**config.mk**
```make
export PLATFORM = asap7
export DESIGN_NAME = x_init_unit
export DESIGN_NICKNAME = d
export VERILOG_FILES = /design/src/rtl/xswitch_pkg.sv /design/src/rtl/XRs.sv /design/src/rtl/x_init_unit.sv
export SDC_FILE = /design/constraint.sdc
export NUM_CORES = 1
export LEC_CHECK = 0
export BUFFER_PORTS_ARGS = -buffer_cell BUFx2_ASAP7_75t_R
export CAP_MARGIN = 10
export CORE_ASPECT_RATIO = 1.2
export CORE_UTILIZATION = 57
export CORNER = BC
export CTS_CLUSTER_DIAMETER = 50
export DETAILED_ROUTE_END_ITERATION = 6
export PLACE_DENSITY = 0.86
export SLEW_MARGIN = 20
export SYNTH_ARGS = -nofsm -noshare
export SYNTH_HDL_FRONTEND = slang
export SYNTH_SLANG_ARGS = --single-unit
export TNS_END_PERCENT = 5
```
**constraint.sdc**
```tcl
# times in ps, capacitances in fF
create_clock -name clk -period 220 [get_ports clk]
set_clock_uncertainty 5 [all_clocks]
set_input_delay 11 -clock clk [delete_from_list [all_inputs] [get_ports clk]]
set_output_delay 11 -clock clk [all_outputs]
set_load 0.5 [all_outputs]
```
**src/rtl/xswitch_pkg.sv**
```systemverilog
// Shared switch-payload definitions used by both initiator and target units.
// Request payload (TP), MSB first: {tid, iid, wr, adr, vc, stb, dat, sb}
// Response payload (RP), MSB first: {iid, tid, vc, dat}
// Provides default parameter values, the VC-index width rule, payload widths
// and field LSB offsets so both sides of the switch slice fields identically.
package xswitch_pkg;

  localparam int XS_N   = 2;
  localparam int XS_M   = 3;
  localparam int XS_A   = 19;
  localparam int XS_D   = 32;
  localparam int XS_VCN = 2;
  localparam int XS_BUF = 4;
  localparam int XS_SBW = 4;

  // A single VC still needs a one-bit index field in the payload.
  function automatic int vcw_of(input int vcn);
    if (vcn > 1) return $clog2(vcn);
    else return 1;
  endfunction

  function automatic int tp_width(input int m, input int n, input int a,
                                  input int vcw, input int d, input int sbw);
    return m + n + 1 + a + vcw + d / 8 + d + sbw;
  endfunction

  function automatic int rp_width(input int n, input int m, input int vcw, input int d);
    return n + m + vcw + d;
  endfunction

  // Request payload field offsets (target ID occupies the MSBs).
  function automatic int tp_tid_lsb(input int n, input int a, input int vcw,
                                    input int d, input int sbw);
    return n + 1 + a + vcw + d / 8 + d + sbw;
  endfunction

  function automatic int tp_iid_lsb(input int a, input int vcw, input int d, input int sbw);
    return 1 + a + vcw + d / 8 + d + sbw;
  endfunction

  // Response payload field offsets (initiator ID occupies the MSBs).
  function automatic int rp_iid_lsb(input int m, input int vcw, input int d);
    return m + vcw + d;
  endfunction

  function automatic int rp_tid_lsb(input int vcw, input int d);
    return vcw + d;
  endfunction

  function automatic int rp_vc_lsb(input int d);
    return d;
  endfunction

endpackage

```
**src/rtl/XRs.sv**
```systemverilog
// Two-entry register slice (skid buffer).
// Full throughput, one cycle of latency; the upstream ready is registered so
// no combinational path runs from rdyo back to rdyi.
// Ports: clk/rstn; vldi/rdyi/dati upstream side; vldo/rdyo/dato downstream side.
// dato is held stable while vldo & !rdyo.
module XRs #(
  parameter int D_WIDTH = 8
) (
  input  logic               clk,
  input  logic               rstn,
  input  logic               vldi,
  output logic               rdyi,
  input  logic [D_WIDTH-1:0] dati,
  output logic               vldo,
  input  logic               rdyo,
  output logic [D_WIDTH-1:0] dato
);

  logic               skid_vld;
  logic [D_WIDTH-1:0] skid_dat;

  // A second word can only be absorbed while the skid register is empty.
  assign rdyi = ~skid_vld;

  // Output register refills from the skid entry first, else from the input;
  // when the output is stalled a new word parks in the skid register.
  always_ff @(posedge clk or negedge rstn) begin
    if (!rstn) begin
      vldo     <= 1'b0;
      dato     <= {D_WIDTH{1'b0}};
      skid_vld <= 1'b0;
      skid_dat <= {D_WIDTH{1'b0}};
    end else begin
      if (!vldo || rdyo) begin
        if (skid_vld) begin
          vldo <= 1'b1;
          dato <= skid_dat;
        end else begin
          vldo <= vldi;
          dato <= vldi ? dati : dato;
        end
        skid_vld <= 1'b0;
      end else begin
        if (vldi && !skid_vld) begin
          skid_vld <= 1'b1;
          skid_dat <= dati;
        end else begin
          skid_vld <= skid_vld;
        end
      end
    end
  end

endmodule

```
**src/rtl/x_init_unit.sv**
```systemverilog
// Initiator-side network interface between one local master and one switch
// port pair.
//  Request path : m_* -> packed payload -> request slice -> t_vld/t_gnt/t_pld
//  Response path: r_vld/r_gnt/r_pld -> filter -> response slice -> s_*
// A per-VC outstanding counter limits each VC to BUF transactions; it rises on
// request accept and falls when the master takes the response.
// busy flags any non-zero counter; err_mis/err_unf are one-cycle pulses for
// responses dropped because of a wrong initiator ID or an empty counter.
module x_init_unit
  import xswitch_pkg::*;
#(
  parameter  int N   = XS_N,
  parameter  int M   = XS_M,
  parameter  int A   = XS_A,
  parameter  int D   = XS_D,
  parameter  int VCN = XS_VCN,
  parameter  int BUF = XS_BUF,
  parameter  int ID  = 0,
  parameter  int SBW = XS_SBW,
  localparam int VCW = vcw_of(VCN),
  localparam int TP  = tp_width(M, N, A, VCW, D, SBW),
  localparam int RP  = rp_width(N, M, VCW, D)
) (
  input  logic           clk,
  input  logic           rstn,
  input  logic           m_vld,
  output logic           m_gnt,
  input  logic [M-1:0]   m_tid,
  input  logic           m_wr,
  input  logic [A-1:0]   m_adr,
  input  logic [VCW-1:0] m_vc,
  input  logic [D/8-1:0] m_stb,
  input  logic [D-1:0]   m_dat,
  input  logic [SBW-1:0] m_sb,
  output logic           t_vld,
  input  logic           t_gnt,
  output logic [TP-1:0]  t_pld,
  input  logic           r_vld,
  output logic           r_gnt,
  input  logic [RP-1:0]  r_pld,
  output logic           s_vld,
  input  logic           s_gnt,
  output logic [M-1:0]   s_tid,
  output logic [VCW-1:0] s_vc,
  output logic [D-1:0]   s_dat,
  output logic           busy,
  output logic           err_mis,
  output logic           err_unf
);

  localparam int CW = $clog2(BUF + 1);
  localparam int SW = M + VCW + D;
  localparam int RI = rp_iid_lsb(M, VCW, D);
  localparam int RT = rp_tid_lsb(VCW, D);
  localparam int RV = rp_vc_lsb(D);
  localparam logic [N-1:0]  MY_ID   = N'(ID);
  localparam logic [CW-1:0] CNT_MAX = CW'(BUF);
  localparam logic [VCW:0]  VC_LIM  = (VCW + 1)'(VCN);

  logic [CW-1:0]  cnt [VCN];
  logic [CW-1:0]  m_cnt;
  logic [CW-1:0]  r_cnt;
  logic [VCN-1:0] inc;
  logic [VCN-1:0] dec;

  logic           req_rdy;
  logic           rsp_rdy;
  logic [TP-1:0]  req_pld;
  logic [SW-1:0]  rsp_in;
  logic [SW-1:0]  rsp_out;
  logic           m_vc_ok;
  logic           m_acc;
  logic           s_acc;
  logic           r_acc;
  logic           r_mis;
  logic           r_enq;
  logic [N-1:0]   r_iid;
  logic [M-1:0]   r_tid;
  logic [VCW-1:0] r_vc;
  logic [D-1:0]   r_dat;

  // ---------------- request path ----------------
  assign req_pld = {m_tid, MY_ID, m_wr, m_adr, m_vc, m_stb, m_dat, m_sb};
  // An out-of-range VC has no counter, so it is never granted.
  assign m_vc_ok = ({1'b0, m_vc} < VC_LIM);
  assign m_gnt   = req_rdy & m_vc_ok & (m_cnt < CNT_MAX);
  assign m_acc   = m_vld & m_gnt;

  XRs #(.D_WIDTH(TP)) u_req_rs (
    .clk  (clk),
    .rstn (rstn),
    .vldi (m_acc),
    .rdyi (req_rdy),
    .dati (req_pld),
    .vldo (t_vld),
    .rdyo (t_gnt),
    .dato (t_pld)
  );

  // ---------------- response path ----------------
  assign r_iid  = r_pld[RI +: N];
  assign r_tid  = r_pld[RT +: M];
  assign r_vc   = r_pld[RV +: VCW];
  assign r_dat  = r_pld[D-1:0];
  assign r_gnt  = rsp_rdy;
  assign r_acc  = r_vld & rsp_rdy;
  assign r_mis  = (r_iid != MY_ID);
  // Only responses that match this initiator and an outstanding request pass.
  assign r_enq  = r_acc & ~r_mis & (r_cnt != {CW{1'b0}});
  assign rsp_in = {r_tid, r_vc, r_dat};

  XRs #(.D_WIDTH(SW)) u_rsp_rs (
    .clk  (clk),
    .rstn (rstn),
    .vldi (r_enq),
    .rdyi (rsp_rdy),
    .dati (rsp_in),
    .vldo (s_vld),
    .rdyo (s_gnt),
    .dato (rsp_out)
  );

  assign {s_tid, s_vc, s_dat} = rsp_out;
  assign s_acc = s_vld & s_gnt;

  // ---------------- outstanding counters ----------------
  // Select counters for the request/response VCs, decode inc/dec, and OR busy.
  always_comb begin
    m_cnt = {CW{1'b0}};
    r_cnt = {CW{1'b0}};
    inc   = {VCN{1'b0}};
    dec   = {VCN{1'b0}};
    busy  = 1'b0;
    for (int v = 0; v < VCN; v++) begin
      m_cnt  = (m_vc == VCW'(v)) ? cnt[v] : m_cnt;
      r_cnt  = (r_vc == VCW'(v)) ? cnt[v] : r_cnt;
      inc[v] = m_acc & (m_vc == VCW'(v));
      dec[v] = s_acc & (s_vc == VCW'(v));
      busy   = busy | (cnt[v] != {CW{1'b0}});
    end
  end

  // Per-VC count update; simultaneous inc/dec cancel, both ends clamp.
  always_ff @(posedge clk or negedge rstn) begin
    if (!rstn) begin
      for (int v = 0; v < VCN; v++) begin
        cnt[v] <= {CW{1'b0}};
      end
    end else begin
      for (int v = 0; v < VCN; v++) begin
        case ({inc[v], dec[v]})
          2'b10:   cnt[v] <= (cnt[v] < CNT_MAX) ? cnt[v] + 1'b1 : cnt[v];
          2'b01:   cnt[v] <= (cnt[v] != {CW{1'b0}}) ? cnt[v] - 1'b1 : cnt[v];
          default: cnt[v] <= cnt[v];
        endcase
      end
    end
  end

  // ---------------- error pulses ----------------
  // One-cycle flags for responses dropped on accept.
  always_ff @(posedge clk or negedge rstn) begin
    if (!rstn) begin
      err_mis <= 1'b0;
      err_unf <= 1'b0;
    end else begin
      err_mis <= r_acc & r_mis;
      err_unf <= r_acc & ~r_mis & (r_cnt == {CW{1'b0}});
    end
  end

endmodule
```
=== After elaboration in Yosys (flattened, before gate mapping) ===
Index checks and enable logic that the tools add are counted.

* Output and inout bits: 109
* Input bits: 108
* Word-level logic and storage cells: 90
* Flip-flop bits (word level): 214

* $lt $le $gt $ge: 3
* Add/sub/neg operators: 4
* Bitwise gates (word level): 20
* Mux-type cells: 18
* Reduce and logical (&&, ||, !) cells: 25
* Equality and inequality tests: 8

{| class="wikitable"
|+ Operators with widths
! cell !! number
|-
| two-way mux 66 bit || 2
|-
| two-way mux 36 bit || 2
|-
| two-way mux 3 bit || 6
|-
| nonzero test 2 bit || 7
|-
| bitwise AND 1 bit || 12
|-
| one-hot mux 3 bit (2 select lines) || 2
|-
| < comparator 3 bit, second input constant || 3
|-
| nonzero test 3 bit || 3
|-
| != test 2 bit, second input constant || 4
|-
| AND reduction 2 bit || 4
|-
| inverter 1 bit || 7
|-
| adder 3 x 1 -> 3 bit, second input constant || 2
|-
| two-way mux 1 bit || 6
|-
| AND reduction 3 bit || 2
|-
| subtractor 3 x 1 -> 3 bit, second input constant || 2
|-
| equality test 2 x 1 -> 1 bit, second input constant || 2
|-
| equality test 2 bit, second input constant || 2
|-
| logical NOT 1 bit || 4
|-
| logical NOT 3 bit || 1
|-
| logical AND 1 bit || 2
|-
| logical OR 1 bit || 2
|-
| OR 1 bit || 1
|}

=== Logic depth before layout (Yosys ltp) ===
* Depth in word-level cells: 8
* Depth in mapped cells: 7
* Depth with buffers taken out: 5

=== Cells and area by module ===
Synthesis repeated with hierarchy kept, for this count alone.

* Cell total of the unflattened synthesis: 975
* Area total of the unflattened synthesis: 151.515 µm²

{| class="wikitable"
|+ Modules (own cells, without submodules)
! module !! sequential area each (µm²) !! area an instance (µm²) !! instances !! cells each
|-
| XRs (u_req_rs) || 50.797 || 91.271 || 1 || 584
|-
| XRs (u_rsp_rs) || 28.052 || 51.715 || 1 || 323
|-
| x_init_unit || 3.033 || 8.529 || 1 || 68
|}

=== Least setup slack after synthesis ===
No wires, ideal clock.

* Path type: register to register
* Start: register cnt[2] (netlist bit)
* End: register u_req_rs.dato[55]
* Clock period less this slack: 200.8 ps
* Arrival: 180.6 ps
* Library setup time: 15.2 ps
* Slack: 19.2 ps
* Stages on the path, launching flop included: 8
* Buffers on the path: 2
* Path through: DFFASRHQNx1 > AND2x2 > AO21x1 > AO21x2 > BUFx3 > BUFx2 > AND3x1 > AOI21x1

* Word-level cells in the longest chain between the ends: 6

{| class="wikitable"
|+ Ends and longest elaborated chain
! what !! RTL line !! text
|-
| start, declared || x_init_unit.sv:60 || <nowiki>logic [CW-1:0] cnt [VCN];</nowiki>
|-
| start signal, assigned by index || x_init_unit.sv:147 || <nowiki>cnt[v] <= {CW{1'b0}};</nowiki>
|-
| start signal, assigned by index || x_init_unit.sv:152 || <nowiki>2'b10: cnt[v] <= (cnt[v] < CNT_MAX) ? cnt[v] + 1'b1 : cnt[v];</nowiki>
|-
| start signal, assigned by index || x_init_unit.sv:153 || <nowiki>2'b01: cnt[v] <= (cnt[v] != {CW{1'b0}}) ? cnt[v] - 1'b1 : cnt[v];</nowiki>
|-
| two-way mux 3 bit || x_init_unit.sv:135 || <nowiki>m_cnt = (m_vc == VCW'(v)) ? cnt[v] : m_cnt;</nowiki>
|-
| < comparator 3 bit || x_init_unit.sv:86 || <nowiki>assign m_gnt = req_rdy & m_vc_ok & (m_cnt < CNT_MAX);</nowiki>
|-
| bitwise AND 1 bit || x_init_unit.sv:86 ||
|-
| bitwise AND 1 bit || x_init_unit.sv:87 || <nowiki>assign m_acc = m_vld & m_gnt;</nowiki>
|-
| nonzero test 2 bit (no source line) || n/a ||
|-
| AND reduction 2 bit (no source line) || n/a ||
|-
| end signal, assigned || XRs.sv:30 || <nowiki>dato <= {D_WIDTH{1'b0}};</nowiki>
|-
| end signal, assigned || XRs.sv:37 || <nowiki>dato <= skid_dat;</nowiki>
|-
| end signal, assigned || XRs.sv:40 || <nowiki>dato <= vldi ? dati : dato;</nowiki>
|-
| end, declared || XRs.sv:16 || <nowiki>output logic [D_WIDTH-1:0] dato</nowiki>
|}

Every way passes these cells.
A chain may end at the register's enable or synchronous reset.

=== Worst setup path after layout ===
* Start: register cnt[4] (netlist bit)
* End: register u_rsp_rs.dato[23]

* Word-level cells in the longest chain between the ends: 5

{| class="wikitable"
|+ Ends and longest elaborated chain
! what !! RTL line !! text
|-
| two-way mux 3 bit || x_init_unit.sv:136 || <nowiki>r_cnt = (r_vc == VCW'(v)) ? cnt[v] : r_cnt;</nowiki>
|-
| nonzero test 3 bit || x_init_unit.sv:109 || <nowiki>assign r_enq = r_acc & ~r_mis & (r_cnt != {CW{1'b0}});</nowiki>
|-
| bitwise AND 1 bit || x_init_unit.sv:109 ||
|-
| nonzero test 2 bit (no source line) || n/a ||
|-
| AND reduction 2 bit (no source line) || n/a ||
|-
| end signal, assigned || XRs.sv:30 ||
|-
| end signal, assigned || XRs.sv:37 ||
|-
| end signal, assigned || XRs.sv:40 ||
|-
| end, declared || XRs.sv:16 ||
|}

Every way passes these cells.

==> key figures <==
Global route
  • First-pass GRT wire length: about 6.0 mm
  • GRT Max-Usage Layer: M3
  • Vias in the first global route: 11754
  • GRT Total Usage: 0.136
  • M3 Resource Use GR: 0.302
  • Overflow after GRT: 0
  • M4 global-route usage: 0.0359
  • Largest net degree at the start of global routing: 99
  • M2 GRT Util: 0.290

Die
  • Core area: between 200 and 300 sq um
  • I/O pin count: 217
  • Chip height: 19.8 um
  • Starting Density: 0.581
  • Row cnt: 65
  • Die area: 334 sq um
  • Chip width: approximately 17 um

Clock tree
  • Sinks on Clock Net: about 210
  • CTS tree: built
  • Clock Latency Late Sink: 72 ps
  • Total CTS buffers: 23
  • CTS max path bufs: 3
  • Clock slew at reported path FFs: 14 ps
  • H-tree depth: 1
  • Clk root buf: BUFx4

Place
  • IO buf count: 214
  • DP HPWL: roughly 2.2 mm
  • GPL Wtd Cong: 0.584
  • Setup WS pre-CTS: 21.0 ps

Detailed routing
  • Drt pass-1 iters: 4
  • Iter 0 DRT Violations: 331
  • # DRC: 0
  • Via-per-instance ratio: approximately 6.8
  • Routed WL: just under 5 mm
  • ANT nets after route: 0
  • Via count: 14523
  • DR WL/cell: ~2.3 um

Pwr
  • Sequential share of power: 0.463
  • Pwr per Cell Area: 28300 mW/mm^2
  • Combinational share of power: 0.349
  • Clock network power share: 0.188
  • Switching Share: 0.323
  • Sw power: ~0.0021 W
  • Worst VDD drop: 10.2 mV
  • Leakage power: roughly 120 nW
  • Total Power: 0.00642 W
  • Total internal power: 0.00435 W

Setup path
  • Flop2flop setup slack: -3 ps
  • Worst setup EP type: flop
  • Worst Path Arrival: 273 ps
  • Startpoint Class: flop
  • Critical path type: reg2reg
  • Crit Path Max Fanout: 13
  • CP required: 270 ps

Yosys
  • Flops & latches, synth: roughly 210
  • Mapped Cells: 982
  • Top cells by area, synth: DFFASRHQNx1 (53%), NOR2x1 (8.2%), AO21x1 (6.2%)
  • Mapped Area: 151 sq um
  • YS warnings: 1
  • Mean Syn Cell Area: 0.154 sq um
  • Post-synthesis cell type count: 32
  • Leading area contributor after synthesis: DFFASRHQNx1
  • Yosys top cell area share: 0.532
  • Seq/Total Area, Yosys: 0.532

Timing
  • Setup slack after layout: -2.78 ps
  • Slew headroom: 0.502
  • Final setup viols: 8
  • Fmax: 4490 MHz
  • Final period util: 1.01
  • Setup TNS: -14.0 ps
  • Pins over their slew limit: 0
  • RSZ-0062 raised after global routing: true
  • Fin. Hold Viols: 0
  • Minimum clock period: 223 ps
  • Hold WS: 3.58 ps
  • Worst Max-Slew Pin Slew: between 150 and 200 ps

Min path
  • Hold crit path type: in2reg

Job
  • Max cap viols: 0

Layout
  • Final nets: roughly 2100
  • Share of layout cells above drive strength 1: 0.481
  • Final core occ: 0.875
  • Leading cell type in the layout, fill and taps excluded: BUFx2
  • N_diodes: 0
  • Area growth from synthesis to layout: 50.5%
  • Commonest non-fill, non-tap cells in the layout: BUFx2 (785), DFFASRHQNx1 (212), TIEHIx1 (212), NOR2x1 (141), INVx1 (115)

Status
  • Failing checks: negative setup slack
  • Status: finished with violations
layout make-up:
class,instances,area (sq um)
Fill cell,794,32.4
Multi-Input combinational cell,584,59.2
Clock buffer,36,5.76
Inverter,115,5.03
Sequential cell,212,80.4
Tap cell,130,3.79
Clock inverter,4,0.292
Timing Repair Buffer,830,63.4
Tie cell,214,9.36
power by group through the flow:
| stage | clock network [W] | logic (W) | registers (W) |
|---|---|---|---|
| after floorplan | 0 | 0.00120 | 0.00289 |
| after global placement | 0 | 0.00172 | 0.00293 |
| after detailed placement | 0 | 0.00175 | 0.00295 |
| after CTS | 0.00119 | 0.00198 | 0.00292 |
| after global routing | 0.00125 | 0.00232 | 0.00299 |
| final | 0.00121 | 0.00224 | 0.00297 |
cells by family after synthesis:
kind of cell | Yosys count | synth area share
xor+xnor | 4 | 0.00425
compound gates | 277 | 0.208
buf+inv | 184 | 0.0755
other cells | 2 | 0.000580
flops | 212 | 0.532
simple gates | 303 | 0.179
cells in the mapped netlist (all sizes together):
| library cell | number |
|---|---|
| TIEHI | 1 |
| AOI221 | 36 |
| AOI22 | 1 |
| AND2 | 8 |
| OR2 | 3 |
| XOR2 | 2 |
| AND3 | 69 |
| OA211 | 1 |
| OAI21 | 1 |
| AOI21 | 66 |
| TIELO | 1 |
| OR4 | 2 |
| NAND3 | 2 |
| OA21 | 64 |
| XNOR2 | 2 |
| AND4 | 4 |
| NAND2 | 69 |
| NOR2 | 141 |
| BUF | 69 |
| INV | 115 |
| AO21 | 108 |
| DFFASRHQN | 212 |
| OR3 | 5 |
registers in the layout (all words and copies together), names as in the netlist, 6 cells and up:
| signal | flops |
|---|---|
| u_rsp_rs.skid_dat | 36 |
| u_rsp_rs.dato | 36 |
| u_req_rs.dato | 64 |
| cnt | 6 |
| u_req_rs.skid_dat | 64 |
worst max-delay path, stage by stage, from the launching register on:
cell	delay (ps)
DFFASRHQNx1	51
AND3x4	27
AOI21x1	19
NAND3x2	25
BUFx6f	22
NOR2x1	9
BUFx2	15
AOI221x1	12
BUFx2	16
worst paths after layout:
kind                             startpoint  cells after the start                    end
max                                  cnt[4]                      8      u_rsp_rs.dato[23]
min                                    m_vc                      6  u_req_rs.skid_dat[40]
max reg2reg                          cnt[4]                      8      u_rsp_rs.dato[23]
min reg2reg                u_req_rs.dato[5]                      1       u_req_rs.dato[5]
max in group asynchronous              rstn                      6      u_req_rs.dato[49]
min in group asynchronous              rstn                      6                 cnt[3]
metrics by stage:
step / cell area (sq um) / cells
floorplan: 160 / 1194
global placement: 179 / 1507
detailed placement: 179 / 1507
CTS: 207 / 1860
global route: 227 / 2125
finish: 227 / 2125
per-layer routing:
layer / routed length [um] / vias to the layer above
M7: 4 / -
M6: 0 / 2
M5: 235 / 2
M4: 743 / 220
M3: 2680 / 1689
M2: 1290 / 7617
M1: - / 4993
repair_timing:
action                                  4_1_cts  5_1_grt
setup buffers                                 1        6
endpoints found under the setup margin        1       12
hold buffers                                312      259
gates cloned                                  0        0
resized for setup                             0       10
hold endpoints to repair                    385      135
pin swaps                                     0        4
Power figures use the tool's default switching activity.
